==> config.mk <==
export PLATFORM = asap7
export DESIGN_NAME = ahb_input_stage_dmam
export DESIGN_NICKNAME = d
export VERILOG_FILES = /design/src/rtl/ahb_matrix_pkg.sv /design/src/rtl/ahb_input_stage_timeout.sv /design/src/rtl/ahb_input_stage_dmam.sv
export SDC_FILE = /design/constraint.sdc
export NUM_CORES = 1
export LEC_CHECK = 0
export ABC_CLOCK_PERIOD_IN_PS = 510
export BUFFER_PORTS_ARGS = -buffer_cell BUFx2_ASAP7_75t_R
export CAP_MARGIN = 0
export CORE_MARGIN = 1
export CORE_UTILIZATION = 50
export CORNER = WC
export DETAILED_ROUTE_END_ITERATION = 7
export PLACE_DENSITY_LB_ADDON = 0.1
export SYNTH_ARGS = -nofsm -noshare
export SYNTH_HDL_FRONTEND = slang
export SYNTH_SLANG_ARGS = --single-unit
==> constraint.sdc <==
# times in ps, capacitances in fF
create_clock -name HCLK -period 510 [get_ports HCLK]
set_input_delay 76.5 -clock HCLK [delete_from_list [all_inputs] [get_ports HCLK]]
set_output_delay 76.5 -clock HCLK [all_outputs]
set_load 1 [all_outputs]
==> src/rtl/ahb_matrix_pkg.sv <==
// Shared AHB bus-matrix definitions: transfer/burst/response codes, input-stage state codes
// and the captured address-phase control fields.
package ahb_matrix_pkg;

  localparam logic [1:0] HTRANS_IDLE   = 2'b00;
  localparam logic [1:0] HTRANS_BUSY   = 2'b01;
  localparam logic [1:0] HTRANS_NONSEQ = 2'b10;
  localparam logic [1:0] HTRANS_SEQ    = 2'b11;

  localparam logic [2:0] HBURST_SINGLE = 3'b000;
  localparam logic [2:0] HBURST_INCR   = 3'b001;

  localparam logic HRESP_OKAY  = 1'b0;
  localparam logic HRESP_ERROR = 1'b1;

  localparam logic [2:0] ST_IDLE = 3'd0;
  localparam logic [2:0] ST_PEND = 3'd1;
  localparam logic [2:0] ST_DATA = 3'd2;
  localparam logic [2:0] ST_ERR1 = 3'd3;
  localparam logic [2:0] ST_ERR2 = 3'd4;

  typedef struct packed {
    logic       write;
    logic [2:0] size;
    logic [2:0] burst;
    logic [3:0] prot;
    logic       lock;
  } addr_ctrl_t;

  // A held transfer loses its burst context, so anything but SINGLE restarts as INCR.
  function automatic logic [2:0] issue_burst(input logic [2:0] burst);
    return (burst == HBURST_SINGLE) ? HBURST_SINGLE : HBURST_INCR;
  endfunction

endpackage

==> src/rtl/ahb_input_stage_timeout.sv <==
// PEND-duration counter for the input stage; expired is high during the last allowed
// PEND cycle. Instantiated only when INPUT_STAGE_TIMEOUT_EN is defined.
module ahb_input_stage_timeout #(
  parameter int unsigned TIMEOUT_CYCLES = 255
) (
  input  logic clk,
  input  logic rst_n,
  input  logic pend,
  output logic expired
);

  localparam int unsigned CW = $clog2(TIMEOUT_CYCLES + 1);
  localparam logic [CW-1:0] LAST = CW'(TIMEOUT_CYCLES - 1);

  logic [CW-1:0] count;

  // Saturates so a locked (non-expiring) hold cannot wrap the counter.
  always_ff @(posedge clk or negedge rst_n) begin
    if (!rst_n)
      count <= '0;
    else if (!pend)
      count <= '0;
    else if (count != LAST)
      count <= count + CW'(1);
  end

  assign expired = pend & (count == LAST);

endmodule

==> src/rtl/ahb_input_stage_dmam.sv <==
// Per-master input stage of the DMA bus matrix: pass-through when granted, otherwise hold
// the address phase and stall the master. Optional PEND timeout via INPUT_STAGE_TIMEOUT_EN.
module ahb_input_stage_dmam
  import ahb_matrix_pkg::*;
#(
  parameter int unsigned ADDR_WIDTH     = 32,
  parameter int unsigned TIMEOUT_CYCLES = 255
) (
  input  logic                  HCLK,
  input  logic                  HRESETn,
  input  logic                  HSELS,
  input  logic [ADDR_WIDTH-1:0] HADDRS,
  input  logic [1:0]            HTRANSS,
  input  logic                  HWRITES,
  input  logic [2:0]            HSIZES,
  input  logic [2:0]            HBURSTS,
  input  logic [3:0]            HPROTS,
  input  logic                  HMASTLOCKS,
  input  logic                  HREADYS,
  output logic                  HREADYOUTS,
  output logic                  HRESPS,
  output logic                  req_port,
  output logic                  sel_op,
  output logic [ADDR_WIDTH-1:0] addr_op,
  output logic [1:0]            trans_op,
  output logic                  write_op,
  output logic [2:0]            size_op,
  output logic [2:0]            burst_op,
  output logic [3:0]            prot_op,
  output logic                  lock_op,
  input  logic                  active_op,
  input  logic                  readyout_op,
  input  logic                  resp_op
);

  logic [2:0]            state;
  logic [2:0]            state_nxt;
  logic [ADDR_WIDTH-1:0] hold_addr;
  addr_ctrl_t            hold_ctrl;
  logic                  sample;
  logic                  capture;
  logic                  timeout_hit;

  assign sample = HSELS & HTRANSS[1] & HREADYS;

`ifdef INPUT_STAGE_TIMEOUT_EN
  ahb_input_stage_timeout #(
    .TIMEOUT_CYCLES(TIMEOUT_CYCLES)
  ) u_timeout (
    .clk    (HCLK),
    .rst_n  (HRESETn),
    .pend   (state == ST_PEND),
    .expired(timeout_hit)
  );
`else
  assign timeout_hit = 1'b0;
`endif

  always_comb begin
    state_nxt = state;
    capture   = 1'b0;
    case (state)
      ST_IDLE: begin
        if (sample) begin
          if (active_op) begin
            state_nxt = ST_DATA;
          end else begin
            state_nxt = ST_PEND;
            capture   = 1'b1;
          end
        end
      end
      ST_PEND: begin
        if (active_op)
          state_nxt = ST_DATA;
        else if (timeout_hit && !hold_ctrl.lock)
          state_nxt = ST_ERR1;
      end
      ST_DATA: begin
        if (readyout_op) begin
          if (sample && active_op) begin
            state_nxt = ST_DATA;
          end else if (sample) begin
            state_nxt = ST_PEND;
            capture   = 1'b1;
          end else begin
            state_nxt = ST_IDLE;
          end
        end
      end
      ST_ERR1: state_nxt = ST_ERR2;
      default: state_nxt = ST_IDLE;
    endcase
  end

  always_ff @(posedge HCLK or negedge HRESETn) begin
    if (!HRESETn) begin
      state     <= ST_IDLE;
      hold_addr <= '0;
      hold_ctrl <= '0;
    end else begin
      state <= state_nxt;
      if (capture) begin
        hold_addr <= HADDRS;
        hold_ctrl <= '{write: HWRITES, size: HSIZES, burst: HBURSTS,
                       prot: HPROTS, lock: HMASTLOCKS};
      end
    end
  end

  // sel_op is gated by reset so no request escapes while the stage is held in reset.
  always_comb begin
    sel_op     = HRESETn & HSELS & HTRANSS[1];
    addr_op    = HADDRS;
    trans_op   = HTRANSS;
    write_op   = HWRITES;
    size_op    = HSIZES;
    burst_op   = HBURSTS;
    prot_op    = HPROTS;
    lock_op    = HMASTLOCKS;
    HREADYOUTS = 1'b1;
    HRESPS     = HRESP_OKAY;
    case (state)
      ST_PEND: begin
        sel_op     = 1'b1;
        addr_op    = hold_addr;
        trans_op   = HTRANS_NONSEQ;
        write_op   = hold_ctrl.write;
        size_op    = hold_ctrl.size;
        burst_op   = issue_burst(hold_ctrl.burst);
        prot_op    = hold_ctrl.prot;
        lock_op    = hold_ctrl.lock;
        HREADYOUTS = 1'b0;
      end
      ST_DATA: begin
        HREADYOUTS = readyout_op;
        HRESPS     = resp_op;
      end
      ST_ERR1: begin
        sel_op     = 1'b0;
        HREADYOUTS = 1'b0;
        HRESPS     = HRESP_ERROR;
      end
      ST_ERR2: begin
        sel_op = 1'b0;
        HRESPS = HRESP_ERROR;
      end
      default: ;
    endcase
  end

  assign req_port = sel_op;

endmodule

==> flow_summary.yaml, run 1 <==
hold_path:
  holdCritPathClass: "primary input to asynchronous set/reset pin"
setup_path:
  crit_path_top_delay_cell: "DFFASRHQNx1"
  crit_required_ps: 434
  crit_type: "register to output port"
  cp_data_arrival_time_ps: 423
  cp-endpoint: "sel_op"
  cp_max_fo: 51
  r2r-end: "hold_addr[18]"
  endpoint_kind: "output port"
  max_stage_delay_ps: 125
  cp_cell_sequence: "BUFx6f, AO21x1, OA211x2, BUFx2"
  reg2reg_slack_ps: 91
  reg2reg_depth: 4
  cp-start-kind: "register"
  timing.rr.start: "state[2]"
  cp-startpoint: "state[2]"
synthesis:
  async_flop_share_pct: 100
  mappedNetlistArea_um2: 44.8
  yosysUniqueCellTypes: 22
  ys_seq_elements: 47
  syn_inst: 343
  yosysWarnings: 1
  seq_area_frac_synth_pct: 39.8
  synthFlopType: "DFFASRHQNx1"
  avgSynthCellArea_um2: 0.130
timing:
  slew_headroom_pct: 27.1
  final.min_clock_period_ps: 499
  tightest_slew_ps: 233
  setup_violations: 0
  finalWorstSetupSlack_ps: 11.0
  finalClockSkew_ps: 9.92
  max_freq_mhz: 2000
  maxSlewViolCount: 0
  rsz0062_at_grt: "false"
  fin_crit_sh_pct: 97.9
  finalHoldViolations: 0
  fin_setup_tns_ps: 0
power_and_ir_drop:
  power.density_nw_per_um2: 4640
  peakVddDrop_mv: 1.66
  p_total_mw: 0.256
  p_leak_nw: 559
cells_and_area:
  syn2layout_area_growth_pct: 23.0
  layout_common_cells: "BUFx2 (109), INVx1 (49), OA21x2 (47), DFFASRHQNx1 (47), TIEHIx1 (47)"
  drive_gt1_share_pct: 39.7
  nFillCells: 536
  final_cells: 539
  final_common_cell: "BUFx2"
  postLayoutCoreUtil_pct: 63.8
  diodes: 0
  nets: 523
global_routing:
  top_usage_layer: "M2"
  grtUsagem4_pct: 2.86
  grt_start_max_net_pins: 52
  grt_first_pass_wirelength_um: 1760
  grt_pass1_vias: 3768
  grtUsageTotal_pct: 9.95
  grt.overflow.total: 0
  grtUsagem3_pct: 20.0
  grt_use_m2_pct: 22.4
drt:
  wl_m2_um: 380
  m3_wirelength_um: 534
  drt_iter0_markers: 195
  wl_m4_um: 117
  wl_per_cell_um: 2.02
  drt_wl_total_um: 1090
  route.detailed.drc: 0
  num_vias: 4008
  first_pass_iters: 4
  via_per_inst: 7.44
  ant_nets: 0
floorplan:
  die_h_um: 11.5
  rows: 34
  core_um2: 86.3
  io_pins: 103
  dieArea_um2: 131
  die_w_um: 11.5
  initial_utilization_pct: 51.9
clocking:
  postCtsHoldBufs: 0
  root_buffer: "BUFx2"
  cts_buffer_depth: 2
  clkTransAtPathRegs_ps: 72
  cts_sinks: 47
  cts_buffers: 5
  clock_latency_ps: 86
  cts_tree: "built"
  htree_num_levels: 2
status:
  status: "finished clean"
job:
  maxCapViolCount: 0
placement:
  io_buffers: 102
  numPlacedInstances: 528
  dpl.hpwl_um: 697
  dp_slack_ps: 65.5
  gp_congestion: 0.552
==> stage by stage <==
step | instance area [µm²] | hold slack, ps
after floorplan | 46.8 | 48.3
after global placement | 53.2 | 105
after detailed placement | 53.2 | 105
after CTS | 54.3 | 48.8
after global routing | 55.0 | 46.6
final | 55.0 | 40.8
==> worst min-delay path by stage <==
stage | startpoint | end | slack [ps]
2_1_floorplan | HRESETn | hold_addr[0] | 48
3_3_place_gp | hold_addr[18] | hold_addr[18] | 105
3_5_place_dp | hold_ctrl[11] | hold_ctrl[11] | 105
4_1_cts | HRESETn | hold_addr[5] | 49
5_1_grt | HREADYS | state[0] | 47
6_report | HRESETn | hold_addr[5] | 41
==> what timing repair did <==
item / in CTS / in global routing
cloned: 0 / 1
endpoints found under the setup margin: 49 / 49
setup buffers: 1 / 1
gates resized for setup: 10 / 14
==> area by class of cell <==
| type | count | area, µm² | area share [%] |
|---|---|---|---|
| clock inverter | 2 | 0.175 | 0.318 |
| tie | 47 | 2.06 | 3.74 |
| timing repair buffer | 119 | 9.78 | 17.8 |
| tap | 68 | 1.98 | 3.60 |
| sequential | 47 | 17.8 | 32.4 |
| clock buffer | 6 | 0.569 | 1.03 |
| multi-input combinational | 199 | 20.4 | 37.0 |
| inverter | 51 | 2.30 | 4.19 |
==> synth_stat cells (all sizes together) (2+ instances only) <==
| cell | number | area [µm²] |
|---|---|---|
| AND3 | 3 | 0.262 |
| OR5 | 44 | 5.21 |
| AND2 | 3 | 0.262 |
| AO21 | 45 | 3.94 |
| OA21 | 47 | 4.80 |
| INV | 51 | 2.27 |
| AND4 | 46 | 4.72 |
| NAND2 | 3 | 0.262 |
| NAND3 | 2 | 0.321 |
| BUF | 45 | 4.27 |
| OR3 | 3 | 0.262 |
| DFFASRHQN | 47 | 17.8 |
==> state kept, by name, summed over array words and instances, names as in the netlist <==
| register | cells |
|---|---|
| hold_addr | 32 |
| state | 3 |
| hold_ctrl | 12 |
==> kinds of logic after synthesis <==
family	synth area share [%]
buffers and inverters	14.6
AO/OA/AOI/OAI	20.0
AND/OR/NAND/NOR	25.4
other	0.0977
flip-flops	39.8
==> routing by layer <==
layer  up-vias  part of all wire (%)
M7           -                     0
M2        2147                    35
M6           0                     0
M5           0                   5.1
M3         330                    49
M4          66                    11
M1        1465                     -
==> worst max-delay path, delay by kind of cell, from the launching register on <==
family          cells  cell delay [ps]
compound gates      2              101
buf+inv             2               95
flops               1              125
==> power by group <==
| group | leakage (nW) | internal (mW) | switching (mW) |
|---|---|---|---|
| registers | 121 | 0.109 | 0.00736 |
| logic | 427 | 0.0493 | 0.0446 |
| clock network | 11.8 | 0.0163 | 0.0289 |
Note: power is estimated with default switching activity, not from simulation.
==> run 2: changes to the inputs <==
Settings changed: ABC_CLOCK_PERIOD_IN_PS 510 to 525.
Clock period 510 ps to 525 ps, I/O delays scaled along.
==> flow_summary.yaml, run 2 (same netlist as run 1, synthesis figures left out) <==
drt:
  num_vias: 4004
  drt_iter0_markers: 173
  wl_per_cell_um: 2.02
  first_pass_iters: 4
  via_per_inst: 7.48
  ant_nets: 0
  route.detailed.drc: 0
  drt_wl_total_um: 1080
cells_and_area:
  nets: 519
  diodes: 0
  syn2layout_area_growth_pct: 21.0
  seq_area_um2: 17.8
  regMostFlops: "hold_addr"
  multiInputGateArea_um2: 20.4
  final_common_cell: "BUFx2"
  largest_reg_flops: 32
  layout_common_cells: "BUFx2 (109), INVx1 (49), OA21x2 (47), DFFASRHQNx1 (47), TIEHIx1 (47)"
  top_regs: "hold_addr x32, hold_ctrl x12, state x3"
  postLayoutCoreUtil_pct: 62.8
  nFillCells: 543
  drive_gt1_share_pct: 39.2
clocking:
  post_cts.repair.setup_buffers: 0
  clock_latency_ps: 85
  cts_buffers: 5
  htree_num_levels: 2
  root_buffer: "BUFx2"
  cts_sinks: 47
  cts_buffer_depth: 2
  clkTransAtPathRegs_ps: 70
  cts_tree: "built"
setup_path:
  cp-start-kind: "register"
  crit_type: "register to output port"
  reg2reg_slack_ps: 88
  reg2reg_depth: 4
  crit_required_ps: 446
  timing.rr.start: "state[2]"
  max_stage_delay_ps: 119
  crit_path_top_delay_cell: "DFFASRHQNx1"
  cp_data_arrival_time_ps: 435
  cp_cell_sequence: "BUFx5, AO21x1, OA211x2, BUFx2"
  endpoint_kind: "output port"
  r2r-end: "hold_addr[19]"
  cp_max_fo: 51
power_and_ir_drop:
  p_leak_nw: 526
  switching_power_mw: 0.0769
  seqPwrFrac_pct: 45.2
  p_sw_share_pct: 30.9
  peakVddDrop_mv: 1.63
  internal_power_mw: 0.172
  pwr-share-comb_pct: 36.2
  p_clk_share_pct: 18.6
  power.density_nw_per_um2: 4600
global_routing:
  grt_first_pass_wirelength_um: 1770
  grtUsagem3_pct: 20.0
  grt_use_m2_pct: 22.3
  top_usage_layer: "M2"
  grtUsagem4_pct: 2.71
  grt.overflow.total: 0
  grtUsageTotal_pct: 9.97
  grt_start_max_net_pins: 52
  grt_pass1_vias: 3865
timing:
  tightest_slew_ps: 220
  finalHoldViolations: 0
  fin_setup_tns_ps: 0
  rsz0062_at_grt: "false"
  slew_headroom_pct: 31.3
  maxSlewViolCount: 0
  max_freq_mhz: 1940
  finalClockSkew_ps: 10.3
  final.min_clock_period_ps: 514
  setup_violations: 0
  fin_crit_sh_pct: 97.9
status:
  status: "finished clean"
floorplan:
  die_h_um: 11.5
  initial_utilization_pct: 51.9
  rows: 34
  io_pins: 103
  dieArea_um2: 131
  core_um2: 86.3
  die_w_um: 11.5
placement:
  dpl.hpwl_um: 685
  io_buffers: 102
  gp_congestion: 0.553
job:
  maxCapViolCount: 0
hold_path:
  holdCritPathClass: "primary input to asynchronous set/reset pin"
run 2: changes by cell type in the layout (fill, tap and decap cells not counted):
cell,change
BUFx10,-2
BUFx12f,-2
BUFx4,-1
BUFx4f,-1
BUFx5,+1
BUFx6f,+2
INVx2,+1
INVx4,-1
INVx5,-1
run 2: area by class of cell:
cell class,instances,share of cell area (%)
Multi-Input combinational cell,199,37.6
Sequential cell,47,32.9
Timing Repair Buffer,115,16.4
Inverter,51,4.20
Tie cell,47,3.80
Tap cell,68,3.66
Clock buffer,7,1.37
Clock inverter,1,0.135
run 2: worst max-delay path by stage:
stage,start,to,depth (start not counted)
6_report,state[2],sel_op,4
5_1_grt,state[0],size_op[0],5
4_1_cts,state[0],trans_op[0],5
3_5_place_dp,state[0],trans_op[0],5
3_3_place_gp,state[2],hold_addr[20],4
2_1_floorplan,state[1],sel_op,5
run 2: per-stage QoR:
step | cell area (µm²) | hold WS (ps) | setup slack [ps] | cells | power [mW]
final | 54.2 | 48.6 | 10.8 | 535 | 0.249
after global routing | 54.2 | 50.2 | 1.39 | 535 | 0.258
after CTS | 54.0 | 52.1 | -0.459 | 535 | 0.248
after detailed placement | 53.1 | 105 | 79.4 | 527 | 0.204
after global placement | 53.1 | 105 | 79.7 | 527 | 0.203
after floorplan | 46.8 | 50.5 | 120 | 389 | 0.184
run 2: layer usage:
layer / share of wire (%) / routed length [µm]
M7: 0 / 0
M6: 0 / 0
M5: 5.6 / 60
M4: 11 / 118
M3: 48 / 522
M2: 35 / 379
run 2: repair_timing:
item / CTS / global route
gates resized for setup: 4 / 12
setup endpoints to repair: 31 / 49
gates cloned: 0 / 0
endpoints found under the hold margin: 0 / 0
hold buffers: 0 / 0
run 2: critical path, delay by kind of cell, from the launching register on:
kind                   cells  cell delay (ps)
AOI/OAI and AO/OA          2              102
buffers and inverters      2              117
DFF                        1              119
run 2: power by group through the flow:
stage               sequential, mW  clock (mW)  combinational (mW)
CTS                          0.112      0.0463              0.0896
floorplan                    0.114           0              0.0701
global route                 0.113      0.0488              0.0952
detailed placement           0.115           0              0.0888
finish                       0.112      0.0463              0.0902
global placement             0.115           0              0.0884
==> run 3: changes to the inputs <==
Settings changed: BUFFER_PORTS_ARGS -buffer_cell BUFx2_ASAP7_75t_R to default, DONT_BUFFER_PORTS from default to 1.
==> flow_summary.yaml, run 3 (same netlist as run 1, synthesis figures left out) <==
floorplan:
  dieArea_um2: 131
  io_pins: 103
  die_w_um: 11.5
  die_h_um: 11.5
  initial_utilization_pct: 51.9
  rows: 34
  core_um2: 86.3
clocking:
  cts_buffer_depth: 2
  cts_buffers: 5
  clkTransAtPathRegs_ps: 64
  cts_tree: "built"
  cts_sinks: 47
  htree_num_levels: 2
  clock_latency_ps: 83
  root_buffer: "BUFx2"
global_routing:
  grt_first_pass_wirelength_um: 1610
  grt_pass1_vias: 3333
  grt.overflow.total: 0
  grtUsageTotal_pct: 9.34
  grt_start_max_net_pins: 52
drt:
  num_vias: 3564
  ant_nets: 0
  wl_per_cell_um: 2.41
  drt_wl_total_um: 1050
  dr.max_layer_used: "M5"
  via_per_inst: 8.14
  wl_m4_um: 101
  m3_wirelength_um: 499
  wl_m2_um: 387
  drt_iter0_markers: 139
  first_pass_iters: 4
  route.detailed.drc: 0
cells_and_area:
  diodes: 0
  postLayoutCoreUtil_pct: 54.5
  layout_common_cells: "INVx1 (49), OA21x2 (47), DFFASRHQNx1 (47), TIEHIx1 (47), AO21x1 (45)"
  syn2layout_area_growth_pct: 4.95
  top_regs: "hold_addr x32, hold_ctrl x12, state x3"
  regMostFlops: "hold_addr"
  final_cells: 438
  nets: 422
  largest_reg_flops: 32
  drive_gt1_share_pct: 23.2
  final_common_cell: "INVx1"
setup_path:
  cp-endpoint: "addr_op[1]"
  endpoint_kind: "output port"
  crit_type: "register to output port"
  crit_required_ps: 446
  timing.rr.start: "state[2]"
  r2r-end: "hold_addr[24]"
  reg2reg_slack_ps: 69
  cp_max_fo: 26
  reg2reg_depth: 4
  cp-start-kind: "register"
  cp-startpoint: "state[2]"
  cp_data_arrival_time_ps: 426
power_and_ir_drop:
  p_total_mw: 0.239
  power.density_nw_per_um2: 5090
  peakVddDrop_mv: 1.50
  p_leak_nw: 425
placement:
  io_buffers: 0
  dpl.hpwl_um: 675
  numPlacedInstances: 426
  gp_congestion: 0.527
timing:
  final.min_clock_period_ps: 505
  fin_setup_tns_ps: 0
  finalClockSkew_ps: 7.79
  finalHoldViolations: 0
  rsz0062_at_grt: "false"
  maxSlewViolCount: 0
  setup_violations: 0
  slew_headroom_pct: 51.2
  tightest_slew_ps: 156
  fin_crit_sh_pct: 96.1
  max_freq_mhz: 1980
status:
  status: "finished clean"
hold_path:
  holdCritPathClass: "primary input to asynchronous set/reset pin"
job:
  maxCapViolCount: 0
## run 3: power breakdown
| group | internal, mW | switching, mW | total [mW] |
|---|---|---|---|
| Combinational | 0.0359 | 0.0376 | 0.0738 |
| Sequential | 0.105 | 0.00710 | 0.113 |
| Clock | 0.0265 | 0.0264 | 0.0529 |
| Total | 0.168 | 0.0710 | 0.239 |
## run 3: how the worst min path moves through the flow
stage | from | endpoint | slack, ps
after floorplan | HRESETn | hold_addr[0] | 51
after global placement | HRESETn | hold_addr[2] | 52
after detailed placement | HRESETn | hold_addr[2] | 52
after CTS | HRESETn | hold_addr[2] | 15
after global routing | HRESETn | hold_addr[2] | 12
final | HRESETn | hold_addr[2] | 11
## run 3: layer usage
metal,GRT usage [%],up-vias
M5,3.73,0
M6,0,0
M2,21.0,1950
M4,2.86,74
M1,-,1263
M3,18.3,277
M7,0,-
## run 3: final cells by class
class,count,area [µm²]
Tie cell,47,2.06
Fill cell,504,39.3
Multi-Input combinational cell,199,20.4
Timing Repair Buffer,18,1.50
Inverter,51,2.29
Sequential cell,47,17.8
Tap cell,68,1.98
Clock buffer,8,0.977
## run 3: metrics by stage
step / hold slack [ps] / cell area (µm²) / setup slack [ps]
finish: 10.9 / 47.0 / 20.3
floorplan: 50.5 / 46.8 / 120
global route: 12.4 / 47.0 / 4.61
detailed placement: 52.0 / 45.6 / 99.9
global placement: 52.0 / 45.6 / 104
CTS: 14.6 / 46.8 / 0.934
## run 3: repair_timing
item / in CTS / in global routing
endpoints found under the hold margin: 47 / 0
setup buffers: 0 / 2
endpoints found under the setup margin: 0 / 34
hold buffers: 2 / 0
## run 3: worst max-delay path, cell delays in order (launching register included)
cell	delay (ps)
DFFASRHQNx1	122
INVx4	50
OR3x1	40
BUFx2	72
AO21x1	54
